==> config.mk <==
export PLATFORM = asap7
export DESIGN_NAME = run_detect_sched_flat
export DESIGN_NICKNAME = d
export VERILOG_FILES = /design/src/rtl/run_detect_sched_pkg.sv /design/src/rtl/run_detect_sched_if.sv /design/src/rtl/run_detect_sched_detector.sv /design/src/rtl/run_detect_sched.sv /design/src/flat_wrapper.sv
export SDC_FILE = /design/constraint.sdc
export NUM_CORES = 1
export LEC_CHECK = 0
export ABC_AREA = 1
export BUFFER_PORTS_ARGS = -buffer_cell BUFx2_ASAP7_75t_R
export CORE_MARGIN = 1.5
export CORE_UTILIZATION = 45
export CORNER = WC
export CTS_BUF_LIST = BUFx8_ASAP7_75t_R BUFx16f_ASAP7_75t_R
export DETAILED_ROUTE_END_ITERATION = 12
export PLACE_DENSITY = 0.66
export SLEW_MARGIN = 20
export SYNTH_ARGS = -nofsm -noshare
export SYNTH_HDL_FRONTEND = slang
export SYNTH_SLANG_ARGS = --single-unit
==> constraint.sdc <==
# times in ps, capacitances in fF
create_clock -name Clock -period 650 [get_ports Clock]
set_clock_uncertainty 20 [all_clocks]
set_input_delay 130 -clock Clock [delete_from_list [all_inputs] [get_ports Clock]]
set_output_delay 130 -clock Clock [all_outputs]
set_load 2 [all_outputs]
==> src/rtl/run_detect_sched_pkg.sv <==
// Shared types and constants for the run detector scheduler.
// Detector codes A..I map to 0..8; codes 9..15 are unused.
package run_detect_sched_pkg;

    localparam int RUN_LEN = 4;

    typedef enum logic [3:0] {
        DET_A = 4'd0,
        DET_B = 4'd1,
        DET_C = 4'd2,
        DET_D = 4'd3,
        DET_E = 4'd4,
        DET_F = 4'd5,
        DET_G = 4'd6,
        DET_H = 4'd7,
        DET_I = 4'd8
    } det_state_t;

    typedef enum logic [1:0] {
        CTL_IDLE = 2'd0,
        CTL_RUN  = 2'd1,
        CTL_DONE = 2'd2
    } ctl_state_t;

    // E and I are the states reached after RUN_LEN equal bits
    function automatic logic det_is_match(logic [3:0] s);
        return (s == 4'(RUN_LEN)) || (s == 4'(2 * RUN_LEN));
    endfunction

endpackage

==> src/rtl/run_detect_sched_if.sv <==
// Pattern/length request and status bundle of the scheduler.
// master drives the request, slave is the scheduler.
interface run_detect_sched_if #(
    parameter int PAT_W = 16,
    parameter int LEN_W = 5,
    parameter int CNT_W = 5
);
    logic             Start;
    logic [PAT_W-1:0] Pattern;
    logic [LEN_W-1:0] Length;
    logic             Busy;
    logic             Done;
    logic             W_out;
    logic             Z;
    logic [3:0]       Det_state;
    logic [CNT_W-1:0] Match_count;

    modport master (
        output Start, Pattern, Length,
        input  Busy, Done, W_out, Z, Det_state, Match_count
    );

    modport slave (
        input  Start, Pattern, Length,
        output Busy, Done, W_out, Z, Det_state, Match_count
    );
endinterface

==> src/rtl/run_detect_sched_detector.sv <==
// Moore detector for four equal bits in a row.
// Clear wins over Step; state moves only on Step.
import run_detect_sched_pkg::*;

module run_detector (
    input  logic       Clock,
    input  logic       Reset,
    input  logic       Clear,
    input  logic       Step,
    input  logic       W,
    output logic [3:0] State,
    output logic [3:0] Next,
    output logic       Z
);
    logic [3:0] state_q;
    logic [3:0] nxt;

    // next-state table; unused codes fall back to A
    always_comb begin
        nxt = DET_A;
        case (state_q)
            DET_A: nxt = W ? DET_F : DET_B;
            DET_B: nxt = W ? DET_F : DET_C;
            DET_C: nxt = W ? DET_F : DET_D;
            DET_D: nxt = W ? DET_F : DET_E;
            DET_E: nxt = W ? DET_F : DET_E;
            DET_F: nxt = W ? DET_G : DET_B;
            DET_G: nxt = W ? DET_H : DET_B;
            DET_H: nxt = W ? DET_I : DET_B;
            DET_I: nxt = W ? DET_I : DET_B;
            default: nxt = DET_A;
        endcase
    end

    // state register with clear priority
    always_ff @(posedge Clock) begin
        if (Reset) begin
            state_q <= DET_A;
        end else if (Clear) begin
            state_q <= DET_A;
        end else if (Step) begin
            state_q <= nxt;
        end
    end

    assign State = state_q;
    assign Next  = nxt;
    assign Z     = det_is_match(state_q);

endmodule

==> src/rtl/run_detect_sched.sv <==
// Sequences a latched pattern through the run detector LSB first
// and counts detections for one Start/Done transaction.
import run_detect_sched_pkg::*;

module run_detect_sched #(
    parameter int PAT_W = 16,
    parameter int LEN_W = 5,
    parameter int CNT_W = 5
) (
    input logic Clock,
    input logic Reset,
    run_detect_sched_if.slave bus
);
    localparam int IDX_W = (PAT_W > 1) ? $clog2(PAT_W) : 1;

    ctl_state_t       st_q;
    logic             busy_q;
    logic             done_q;
    logic [PAT_W-1:0] pat_q;
    logic [LEN_W-1:0] len_q;
    logic [IDX_W-1:0] idx_q;
    logic [CNT_W-1:0] cnt_q;

    logic [LEN_W-1:0] len_clamp;
    logic             accept;
    logic             in_run;
    logic             last_bit;
    logic             w_bit;
    logic [3:0]       det_state;
    logic [3:0]       det_next;
    logic             det_z;

    assign len_clamp = (bus.Length > LEN_W'(PAT_W)) ?
                       LEN_W'(PAT_W) : bus.Length;
    assign accept    = (st_q == CTL_IDLE) && bus.Start;
    assign in_run    = (st_q == CTL_RUN);
    assign last_bit  = (LEN_W'(idx_q) == len_q - LEN_W'(1));
    assign w_bit     = in_run ? pat_q[idx_q] : 1'b0;

    run_detector u_det (
        .Clock (Clock),
        .Reset (Reset),
        .Clear (accept && (bus.Length != '0)),
        .Step  (in_run),
        .W     (w_bit),
        .State (det_state),
        .Next  (det_next),
        .Z     (det_z)
    );

    // controller FSM with registered status and match counter
    always_ff @(posedge Clock) begin
        if (Reset) begin
            st_q   <= CTL_IDLE;
            busy_q <= 1'b0;
            done_q <= 1'b0;
            pat_q  <= '0;
            len_q  <= '0;
            idx_q  <= '0;
            cnt_q  <= '0;
        end else begin
            unique case (st_q)
                CTL_IDLE: begin
                    done_q <= 1'b0;
                    if (bus.Start) begin
                        cnt_q <= '0;
                        if (bus.Length != '0) begin
                            pat_q  <= bus.Pattern;
                            len_q  <= len_clamp;
                            idx_q  <= '0;
                            busy_q <= 1'b1;
                            st_q   <= CTL_RUN;
                        end else begin
                            done_q <= 1'b1;
                            st_q   <= CTL_DONE;
                        end
                    end
                end
                CTL_RUN: begin
                    idx_q <= idx_q + 1'b1;
                    if (det_is_match(det_next) && (cnt_q != '1)) begin
                        cnt_q <= cnt_q + 1'b1;
                    end
                    if (last_bit) begin
                        busy_q <= 1'b0;
                        done_q <= 1'b1;
                        st_q   <= CTL_DONE;
                    end
                end
                CTL_DONE: begin
                    done_q <= 1'b0;
                    st_q   <= CTL_IDLE;
                end
                default: begin
                    busy_q <= 1'b0;
                    done_q <= 1'b0;
                    st_q   <= CTL_IDLE;
                end
            endcase
        end
    end

    assign bus.Busy        = busy_q;
    assign bus.Done        = done_q;
    assign bus.W_out       = w_bit;
    assign bus.Z           = det_z;
    assign bus.Det_state   = det_state;
    assign bus.Match_count = cnt_q;

endmodule
==> src/flat_wrapper.sv <==
// flat-port wrapper written by rule: the top's interface ports become plain ports
module run_detect_sched_flat 
#(
    parameter int PAT_W = 16,
    parameter int LEN_W = 5,
    parameter int CNT_W = 5
)
  (Clock, Reset, bus_Start, bus_Pattern, bus_Length, bus_Busy, bus_Done, bus_W_out, bus_Z, bus_Det_state, bus_Match_count);
  run_detect_sched_if #(.PAT_W(PAT_W), .LEN_W(LEN_W), .CNT_W(CNT_W)) bus_i ();
  input logic Clock;
  input logic Reset;
  input wire logic [$bits(bus_i.Start)-1:0] bus_Start;
  input wire logic [$bits(bus_i.Pattern)-1:0] bus_Pattern;
  input wire logic [$bits(bus_i.Length)-1:0] bus_Length;
  output wire logic [$bits(bus_i.Busy)-1:0] bus_Busy;
  output wire logic [$bits(bus_i.Done)-1:0] bus_Done;
  output wire logic [$bits(bus_i.W_out)-1:0] bus_W_out;
  output wire logic [$bits(bus_i.Z)-1:0] bus_Z;
  output wire logic [$bits(bus_i.Det_state)-1:0] bus_Det_state;
  output wire logic [$bits(bus_i.Match_count)-1:0] bus_Match_count;
  assign bus_i.Start = bus_Start;
  assign bus_i.Pattern = bus_Pattern;
  assign bus_i.Length = bus_Length;
  assign bus_Busy = bus_i.Busy;
  assign bus_Done = bus_i.Done;
  assign bus_W_out = bus_i.W_out;
  assign bus_Z = bus_i.Z;
  assign bus_Det_state = bus_i.Det_state;
  assign bus_Match_count = bus_i.Match_count;
  run_detect_sched #(.PAT_W(PAT_W), .LEN_W(LEN_W), .CNT_W(CNT_W)) u_core (.Clock(Clock), .Reset(Reset), .bus(bus_i));
endmodule
==> results of run 1 <==
==> layer usage <==
metal	track usage, %	wire, um	share of wire [%]	vias to the layer above
M3	10.81	287	46	105
M7	0	0	0	-
M4	2.000	46	7.4	24
M2	12.27	258	42	1309
M6	0	0	0	0
M5	1.806	27	4.4	0
M1	-	-	-	1033
==> cells by family (layout without fill, tap and decap cells) <==
kind of cell,Yosys count,in the layout
AND/OR/NAND/NOR,98,98
AO/OA/AOI/OAI,96,96
buffers and inverters,72,94
flip-flops,38,38
XOR/XNOR,3,3
==> cell type report <==
type / count / area, sq um / share of cell area [%]
Clock buffer: 5 / 0.8748 / 2.199
Clock inverter: 3 / 0.1604 / 0.4032
Inverter: 42 / 2.041 / 5.132
Multi-Input combinational cell: 197 / 20.40 / 51.28
Sequential cell: 38 / 11.08 / 27.86
Tap cell: 64 / 1.866 / 4.692
Timing Repair Buffer: 44 / 3.353 / 8.431
==> per-stage QoR <==
step / instance area, sq um / std cells / hold slack (ps) / utilization, %
final: 39.77 / 393 / 62.07 / 51.36
after global routing: 39.77 / 393 / 66.52 / 51.36
after CTS: 39.77 / 393 / 62.76 / 51.36
after detailed placement: 38.74 / 385 / 62.45 / 50.02
after global placement: 38.51 / 383 / 61.96 / 49.72
after floorplan: 36.30 / 307 / 58.99 / -
==> critical path: stages, from the launching register on <==
cell and delay (ps):
DFFHQNx1 74, BUFx3 64, INVx8 37, NOR2x1 24
OAI21x1 24, AOI21x1 25, OAI21x1 18, AOI21x1 42
BUFx2 47
==> final timing paths <==
kind / start / depth (start not counted) / to
max: u_core.idx_q[0]$_SDFFE_PP0P_ / 8 / bus_W_out
min: u_core.pat_q[13]$_SDFFE_PP0P_ / 1 / u_core.pat_q[13]$_SDFFE_PP0P_
max reg2reg: u_core.idx_q[0]$_SDFFE_PP0P_ / 14 / u_core.bus.Match_count[0]$_SDFFE_PP0P_
min reg2reg: u_core.pat_q[13]$_SDFFE_PP0P_ / 1 / u_core.pat_q[13]$_SDFFE_PP0P_
==> synthesized netlist by cell type (2+ instances only) <==
cell	count	area share [%]
BUFx2	23	4.6
AND3x1	13	3.1
AND2x2	7	1.7
NOR2x1	34	8.2
NOR3x1	2	0.88
NOR2x2	4	1.6
NAND2x1	29	7.0
BUFx6f	2	0.80
OAI21x1	23	7.4
OA211x2	12	3.9
INVx1	38	4.6
XOR2x2	2	0.88
OA21x2	25	7.0
BUFx12f	2	1.4
DFFHQNx1	38	31
AOI21x1	20	6.4
AO32x1	4	1.3
AO21x1	11	2.7
OR3x1	3	0.72
==> flip-flops by register name, indices dropped and copies added (netlist names) <==
register                flops
u_core.u_det.State          4
u_core.bus.Match_count      5
u_core.bus.Done             1
u_core.len_q                5
u_core.st_q                 2
u_core.idx_q                4
u_core.pat_q               16
u_core.bus.Busy             1
==> report_power, final <==
group | switching, W | internal [W] | total [W]
clock network | 0.0000183 | 0.0000214 | 0.0000398
logic | 0.0000206 | 0.0000165 | 0.0000375
registers | 0.00000364 | 0.0000605 | 0.0000642
total | 0.0000426 | 0.0000984 | 0.000142
==> results.sh, run 1 <==
export IMPL_fill_cells=455
export IMPL_clock_sinks=38
export IMPL_synthSimpleGateAreaFrac_pct=25.74
export IMPL_postRouteAntennaNets=0
export IMPL_clock_latency_ps=67
export IMPL_grt_max_degree=23
export IMPL_grt_ovfl_total=0
export IMPL_ir_drop_mv=1.355
export IMPL_cts_resized=0
export IMPL_synth_comb_area_leader="compound AO/OA/AOI/OAI gates"
export IMPL_gp_routability_congestion=0.5236
export IMPL_path_clk_slew_ps=23
export IMPL_dr_pass1_iters=2
export IMPL_synth_compound_area_share_pct=29.12
export IMPL_area_growth_pct=9.559
export IMPL_worst_pin_slew_ps=147.0
export IMPL_cts_tree="built"
export IMPL_async_flop_share_pct=0
export IMPL_power_total_w=0.0001415
export IMPL_yosysSeqAreaShare_pct=30.52
export IMPL_diodes=0
export IMPL_avgViaCountPerCell=6.288
export IMPL_drt_first_iter_violations=45
export IMPL_critPathKind="flop to output pin"
export IMPL_io_buffers=36
export IMPL_htree_levels=2
export IMPL_synth_avg_cell_area_sq_um=0.1183
export IMPL_wl_um=619
export IMPL_drc_errors=0
export IMPL_layout_drive_gt1_share_pct=32.83
export IMPL_clock_path_buffers=2
export IMPL_ctsHoldBuffers=0
export IMPL_status="finished clean"
export IMPL_max_freq_ghz=1.731
export IMPL_numCtsBuffers=5
export IMPL_final_cell_mix="BUFx2, INVx1, DFFHQNx1"
export IMPL_critPathRequiredTime_ps=500
export IMPL_endpoint_kind="output pin"
export IMPL_ys_seq_elements=38
export IMPL_syn_area_sq_um=36.30
export IMPL_grt_pass1_vias=2450
export IMPL_slew_headroom_pct=54.08
export IMPL_start_util_pct=46.87
export IMPL_syn_inst=307
export IMPL_start_kind="flop"
export IMPL_grt_pass1_wl_um=1094
export IMPL_maxCapViolations=0
export IMPL_synth_cell_type_count=34
export IMPL_crit_fanout=15
export IMPL_synthAdderAreaFrac_pct=0
export IMPL_setup_violations=0
export IMPL_leakage_nw=489.0
export IMPL_coreArea_sq_um=77.45
export IMPL_hold_violations=0
export IMPL_dp_hpwl_um=492.8
export IMPL_p_per_area_mw_per_mm2=3559
export IMPL_rsz0062_at_grt="false"
export IMPL_min_period_over_period_pct=88.90
export IMPL_fp_row_count=32
export IMPL_wire_per_inst_um=1.575
export IMPL_report_final_slew_viol_count=0
export IMPL_ys_warnings_count=1
export IMPL_fin_ws_ps=72.14
export IMPL_boundaryPins=37
export IMPL_synthXorXnorAreaFrac_pct=1.325
export IMPL_layout_commonest_cell="BUFx2"
export IMPL_nets=352
export IMPL_hold_path_class="flop to flop"
export IMPL_fin_setup_tns_ps=0
export IMPL_place_ws_ps=90.91
export IMPL_period_needed_ps=577.9
export IMPL_r2r_slack_ps=88
export IMPL_track_usage_pct=5.536
export IMPL_synth_flop_cell="DFFHQNx1"
export IMPL_synth_fp_nets=331
export IMPL_worstPathArrival_ps=428
export IMPL_dieArea_sq_um=143.5
export IMPL_vias=2471
export IMPL_die_y_um=11.98
export IMPL_postCtsSetupRepairBufs=0
export IMPL_cts_root_buffer_cell="BUFx8"
export IMPL_die_x_um=11.98
(Power assumes the default switching activity.)
==> run 2: changes to the inputs <==
--- a/config.mk
+++ b/config.mk
@@ -13,6 +13,7 @@
 export CTS_BUF_LIST = BUFx8_ASAP7_75t_R BUFx16f_ASAP7_75t_R
 export DETAILED_ROUTE_END_ITERATION = 12
 export PLACE_DENSITY = 0.66
+export SETUP_SLACK_MARGIN = 50.0
 export SLEW_MARGIN = 20
 export SYNTH_ARGS = -nofsm -noshare
 export SYNTH_HDL_FRONTEND = slang
==> constraint.sdc (replaced) <==
# times in ps, capacitances in fF
create_clock -name Clock -period 700 [get_ports Clock]
set_clock_uncertainty 20 [all_clocks]
set_input_delay 140 -clock Clock [delete_from_list [all_inputs] [get_ports Clock]]
set_output_delay 140 -clock Clock [all_outputs]
set_load 2 [all_outputs]
==> run 2 against run 1 <==
Net effect:
- critical path depth fell by 2
- cell count fell by 0.76%
- register-to-register slack improved by 48 ps
- first-iteration DRC count fell by 27%
- clock power rose by 1%
- non-clock buffer count fell by 3
- sequential power fell by 6.9%
- global-route usage barely moved
- hold slack got worse by 0.78 ps
- setup slack improved by 31 ps
- critical endpoint unchanged
- largest cell class unchanged
==> results.sh, run 2 (synthesized netlist as in run 1, its figures left out) <==
export IMPL_final_core_util_pct=51.07
export IMPL_hold_path_class="flop to flop"
export IMPL_min_period_over_period_pct=85.26
export IMPL_wl_um=630
export IMPL_avgViaCountPerCell=6.262
export IMPL_die_x_um=11.98
export IMPL_slew_headroom_pct=39.54
export IMPL_hold_end="u_core.pat_q[1]$_SDFFE_PP0P_"
export IMPL_postRouteAntennaNets=0
export IMPL_crit_path_top_delay_cell="DFFHQNx1"
export IMPL_pwr_share_clk_pct=29.9
export IMPL_postCtsSetupRepairBufs=0
export IMPL_placed_area_sq_um=38.40
export IMPL_p_switching_w=0.00003936
export IMPL_fin_setup_tns_ps=0
export IMPL_worstPathArrival_ps=437
export IMPL_r2r_slack_ps=135
export IMPL_grt_pass1_wl_um=1073
export IMPL_worst_pin_slew_ps=193.5
export IMPL_setup_violations=0
export IMPL_boundaryPins=37
export IMPL_reg2regPathDepth=14
export IMPL_endpoint_kind="output pin"
export IMPL_critPathKind="flop to output pin"
export IMPL_ir_drop_mv=1.012
export IMPL_fill_cells=456
export IMPL_cts_tree="built"
export IMPL_final_cell_area_sq_um=39.56
export IMPL_cts_root_buffer_cell="BUFx8"
export IMPL_fp_row_count=32
export IMPL_area_growth_pct=8.956
export IMPL_dr_pass1_iters=2
export IMPL_grt_pass1_vias=2378
export IMPL_path_clk_slew_ps=23
export IMPL_vias=2442
export IMPL_coreArea_sq_um=77.45
export IMPL_clock_sinks=38
export IMPL_layout_drive_gt1_share_pct=32.82
export IMPL_crit_fanout=7
export IMPL_largest_reg_flops=16
export IMPL_largest_register="u_core.pat_q"
export IMPL_worst_path_buf_inv=2
export IMPL_min_path_cells=1
export IMPL_clock_latency_ps=67
export IMPL_maxCapViolations=0
export IMPL_p_int_w=0.00009440
export IMPL_slowest_delay_ps=132
export IMPL_rsz0062_at_grt="false"
export IMPL_clock_path_buffers=2
export IMPL_p_sw_share_pct=29.32
export IMPL_grt_ovfl_total=0
export IMPL_min_delay_start="u_core.pat_q[1]$_SDFFE_PP0P_"
export IMPL_max_freq_ghz=1.676
export IMPL_dp_hpwl_um=484.8
export IMPL_dieArea_sq_um=143.5
export IMPL_rr_endpoint="u_core.bus.Match_count[1]$_SDFFE_PP0P_"
export IMPL_hold_worst_slack_ps=61.29
export IMPL_report_final_slew_viol_count=0
export IMPL_nets=349
export IMPL_ctsHoldBuffers=0
export IMPL_cp_top_family="flip-flops"
export IMPL_diodes=0
export IMPL_htree_levels=2
export IMPL_p_per_area_mw_per_mm2=3394
export IMPL_wire_per_inst_um=1.615
export IMPL_cp_cell_sequence="BUFx2 > OAI21x1 > AOI21x1 > OAI21x1 > AOI21x1 > BUFx2"
export IMPL_drc_errors=0
export IMPL_power_total_w=0.0001342
export IMPL_io_buffers=36
export IMPL_start_util_pct=46.87
export IMPL_hold_violations=0
export IMPL_status="finished clean"
export IMPL_layout_commonest_cell="BUFx2"
export IMPL_leakage_nw=486.2
export IMPL_gp_routability_congestion=0.5072
export IMPL_rr_startpoint="u_core.idx_q[0]$_SDFFE_PP0P_"
export IMPL_cts_resized=0
export IMPL_die_y_um=11.98
export IMPL_critPathRequiredTime_ps=540
export IMPL_numCtsBuffers=5
export IMPL_drt_first_iter_violations=33
export IMPL_path_depth=6
export IMPL_combPwrFrac_pct=25.5
export IMPL_start_kind="flop"
export IMPL_track_usage_pct=5.504
export IMPL_final_cell_mix="BUFx2, DFFHQNx1, INVx1"
export IMPL_period_needed_ps=596.8
export IMPL_grt_max_degree=31
export IMPL_seq_power_share_pct=44.5
-- run 2: cell count changes in the layout (fill, tap and decap cells not counted), sizes merged --
| cell | before | now |
|---|---|---|
| BUF | 49 | 47 |
| INV | 45 | 44 |
-- run 2: worst max path at each step --
stage / startpoint / to / slack (ps)
CTS: u_core.idx_q[1]$_SDFFE_PP0P_ / bus_W_out / 99
floorplan: u_core.idx_q[0]$_SDFFE_PP0P_ / u_core.bus.Match_count[0]$_SDFFE_PP0P_ / 183
detailed placement: bus_Length[3] / u_core.len_q[3]$_SDFFE_PP0P_ / 128
global placement: bus_Length[3] / u_core.len_q[0]$_SDFFE_PP0P_ / 130
finish: u_core.idx_q[1]$_SDFFE_PP0P_ / bus_W_out / 103
global route: u_core.idx_q[1]$_SDFFE_PP0P_ / bus_W_out / 84
-- run 2: cell type report --
type	instances	area, sq um	area share [%]
inverters	42	2.056	5.197
well taps	64	1.866	4.718
repair buffers	41	3.003	7.593
multi-input cells	197	20.40	51.57
clock inverters	2	0.1021	0.2580
clock buffers	6	1.050	2.654
flip-flops and latches	38	11.08	28.01
-- run 2: power by group through the flow --
stage	Sequential [W]	Clock, W	Combinational [W]
2_1_floorplan	0.0000610	0	0.0000329
3_3_place_gp	0.0000614	0	0.0000344
3_5_place_dp	0.0000614	0	0.0000344
4_1_cts	0.0000598	0.0000411	0.0000345
5_1_grt	0.0000600	0.0000428	0.0000363
6_report	0.0000598	0.0000402	0.0000343
-- run 2: worst register-to-register path, stage by stage, from the launching register on --
cell and delay, ps:
DFFHQNx1 74, BUFx3 61, INVx8 41, NOR2x1 33
NAND2x1 29, NAND2x1 18, OAI21x1 21, NOR2x1 26
OAI21x1 37, NOR2x1 38, NOR2x2 25, NOR2x1 22
AOI21x1 50, NAND2x1 28, AOI21x1 21
-- run 2: routing by layer --
metal | GRT usage, % | up-vias | routed length, um
M2 | 12.21 | 1291 | 261
M5 | 1.500 | 0 | 20
M1 | - | 1027 | -
M7 | 0 | - | 0
M3 | 10.99 | 100 | 303
M4 | 1.946 | 24 | 45
M6 | 0 | 0 | 0
-- run 2: per-stage QoR --
step | std cells | setup WS (ps)
after floorplan | 307 | 182.9
after global placement | 382 | 129.6
after detailed placement | 382 | 128.5
after CTS | 390 | 99.42
after global routing | 390 | 84.40
final | 390 | 103.2
==> run 3: changes to the inputs <==
--- a/config.mk
+++ b/config.mk
@@ -7,12 +7,13 @@
 export LEC_CHECK = 0
 export ABC_AREA = 1
 export BUFFER_PORTS_ARGS = -buffer_cell BUFx2_ASAP7_75t_R
+export CORE_ASPECT_RATIO = 1.4
 export CORE_MARGIN = 1.5
 export CORE_UTILIZATION = 45
 export CORNER = WC
 export CTS_BUF_LIST = BUFx8_ASAP7_75t_R BUFx16f_ASAP7_75t_R
 export DETAILED_ROUTE_END_ITERATION = 12
-export PLACE_DENSITY = 0.66
+export PLACE_DENSITY_LB_ADDON = 0.12
 export SETUP_SLACK_MARGIN = 50.0
 export SLEW_MARGIN = 20
 export SYNTH_ARGS = -nofsm -noshare
==> run 3 against run 2 <==
Net effect:
- setup slack lost 25 ps
- largest cell class unchanged
- highest routed layer unchanged
- sequential power is essentially flat
- critical path type unchanged
- combinational power is essentially flat
- die area grew 0.54%
==> results.sh, run 3 (synthesized netlist as in run 1, its figures left out) <==
export IMPL_status="finished clean"
export IMPL_cts_root_buffer_cell="BUFx8"
export IMPL_postRouteAntennaNets=0
export IMPL_worstPathArrival_ps=461
export IMPL_clock_sinks=38
export IMPL_wire_per_inst_um=1.601
export IMPL_die_y_um=13.63
export IMPL_clock_path_buffers=2
export IMPL_hold_violations=0
export IMPL_htree_levels=2
export IMPL_final_core_util_pct=51.80
export IMPL_grt_max_degree=31
export IMPL_largest_register="u_core.pat_q"
export IMPL_worst_pin_slew_ps=201.1
export IMPL_io_buffers=36
export IMPL_avgViaCountPerCell=5.968
export IMPL_cts_resized=0
export IMPL_drc_errors=0
export IMPL_setup_violations=0
export IMPL_wl_m3_um=329
export IMPL_path_clk_slew_ps=26
export IMPL_max_freq_ghz=1.609
export IMPL_layout_commonest_cell="DFFHQNx1"
export IMPL_endpoint_kind="output pin"
export IMPL_diodes=0
export IMPL_hold_worst_slack_ps=62.89
export IMPL_drt_first_iter_violations=48
export IMPL_nets=348
export IMPL_vias=2393
export IMPL_dp_hpwl_um=505
export IMPL_ir_drop_mv=1.136
export IMPL_maxCapViolations=0
export IMPL_hold_path_class="flop to flop"
export IMPL_grt_pass1_vias=2449
export IMPL_rr_startpoint="u_core.idx_q[1]$_SDFFE_PP0P_"
export IMPL_wl_m2_um=256
export IMPL_dieArea_sq_um=144.3
export IMPL_report_final_slew_viol_count=0
export IMPL_fill_cells=465
export IMPL_reg2regPathDepth=11
export IMPL_crit_path_start="u_core.st_q[1]$_SDFFE_PP0P_"
export IMPL_gp_routability_congestion=0.5211
export IMPL_fp_row_count=38
export IMPL_p_per_area_mw_per_mm2=3560
export IMPL_grt_pass1_wl_um=1078
export IMPL_critPathRequiredTime_ps=540
export IMPL_crit_fanout=11
export IMPL_die_x_um=10.59
export IMPL_min_path_cells=1
export IMPL_grt_ovfl_total=0
export IMPL_fin_setup_tns_ps=0
export IMPL_coreArea_sq_um=77.57
export IMPL_start_util_pct=46.80
export IMPL_rsz0062_at_grt="false"
export IMPL_postCtsSetupRepairBufs=0
export IMPL_leakage_nw=491.8
export IMPL_wl_um=642
export IMPL_period_needed_ps=621.4
export IMPL_start_kind="flop"
export IMPL_min_period_over_period_pct=88.77
export IMPL_largest_reg_flops=16
export IMPL_dr_pass1_iters=4
export IMPL_slew_headroom_pct=37.15
export IMPL_critPathKind="flop to output pin"
export IMPL_track_usage_pct=5.764
export IMPL_area_growth_pct=10.68
export IMPL_cts_tree="built"
export IMPL_clock_latency_ps=70
export IMPL_final_cell_mix="DFFHQNx1, INVx1, BUFx2"
export IMPL_ctsHoldBuffers=0
export IMPL_power_total_w=0.0001431
export IMPL_wl_m4_um=32
export IMPL_boundaryPins=37
export IMPL_layout_drive_gt1_share_pct=32.62
export IMPL_min_delay_start="u_core.pat_q[13]$_SDFFE_PP0P_"
export IMPL_numCtsBuffers=5
==> run 3: cell type report <==
class	count	area (sq um)	area share, %
well taps	76	2.216	5.515
multi-input cells	197	20.40	50.76
clock inverters	1	0.05832	0.1451
repair buffers	40	3.018	7.511
flip-flops and latches	38	11.08	27.58
clock buffers	7	1.371	3.411
inverters	42	2.041	5.080
==> run 3: through the flow <==
| stage | setup slack (ps) | area [sq um] | instances |
|---|---|---|---|
| 6_report | 78.61 | 40.18 | 401 |
| 3_5_place_dp | 104.4 | 38.75 | 393 |
| 3_3_place_gp | 112.6 | 38.52 | 391 |
| 5_1_grt | 51.66 | 40.18 | 401 |
| 2_1_floorplan | 182.9 | 36.30 | 307 |
| 4_1_cts | 68.74 | 40.18 | 401 |
==> run 3: worst paths after layout <==
check	end	slack, ps
hold / removal	u_core.pat_q[13]$_SDFFE_PP0P_	63
setup reg to reg	u_core.bus.Match_count[2]$_SDFFE_PP0P_	105
hold reg to reg	u_core.pat_q[13]$_SDFFE_PP0P_	63
setup / recovery	bus_W_out	79
==> run 3: metal layers <==
layer	global-route usage, %	vias to the layer above	part of all wire (%)
M1	-	1025	-
M2	11.60	1267	40
M6	0	0	0
M5	1.993	0	3.6
M4	1.967	21	5.0
M3	12.32	80	51
M7	0	-	0
==> run 3: worst max-delay path, stage by stage (launching register included) <==
cell and delay, ps:
DFFHQNx1 103, INVx1 32, NOR2x1 85, INVx3 63, AOI21x1 57, BUFx2 49
==> run 3: power breakdown <==
part / switching, W / internal [W] / total (W) / leakage, nW
combinational: 0.0000190 / 0.0000151 / 0.0000344 / 362
sequential: 0.00000355 / 0.0000561 / 0.0000598 / 102
clock: 0.0000183 / 0.0000306 / 0.0000488 / 27.6
total: 0.0000408 / 0.000102 / 0.000143 / 492
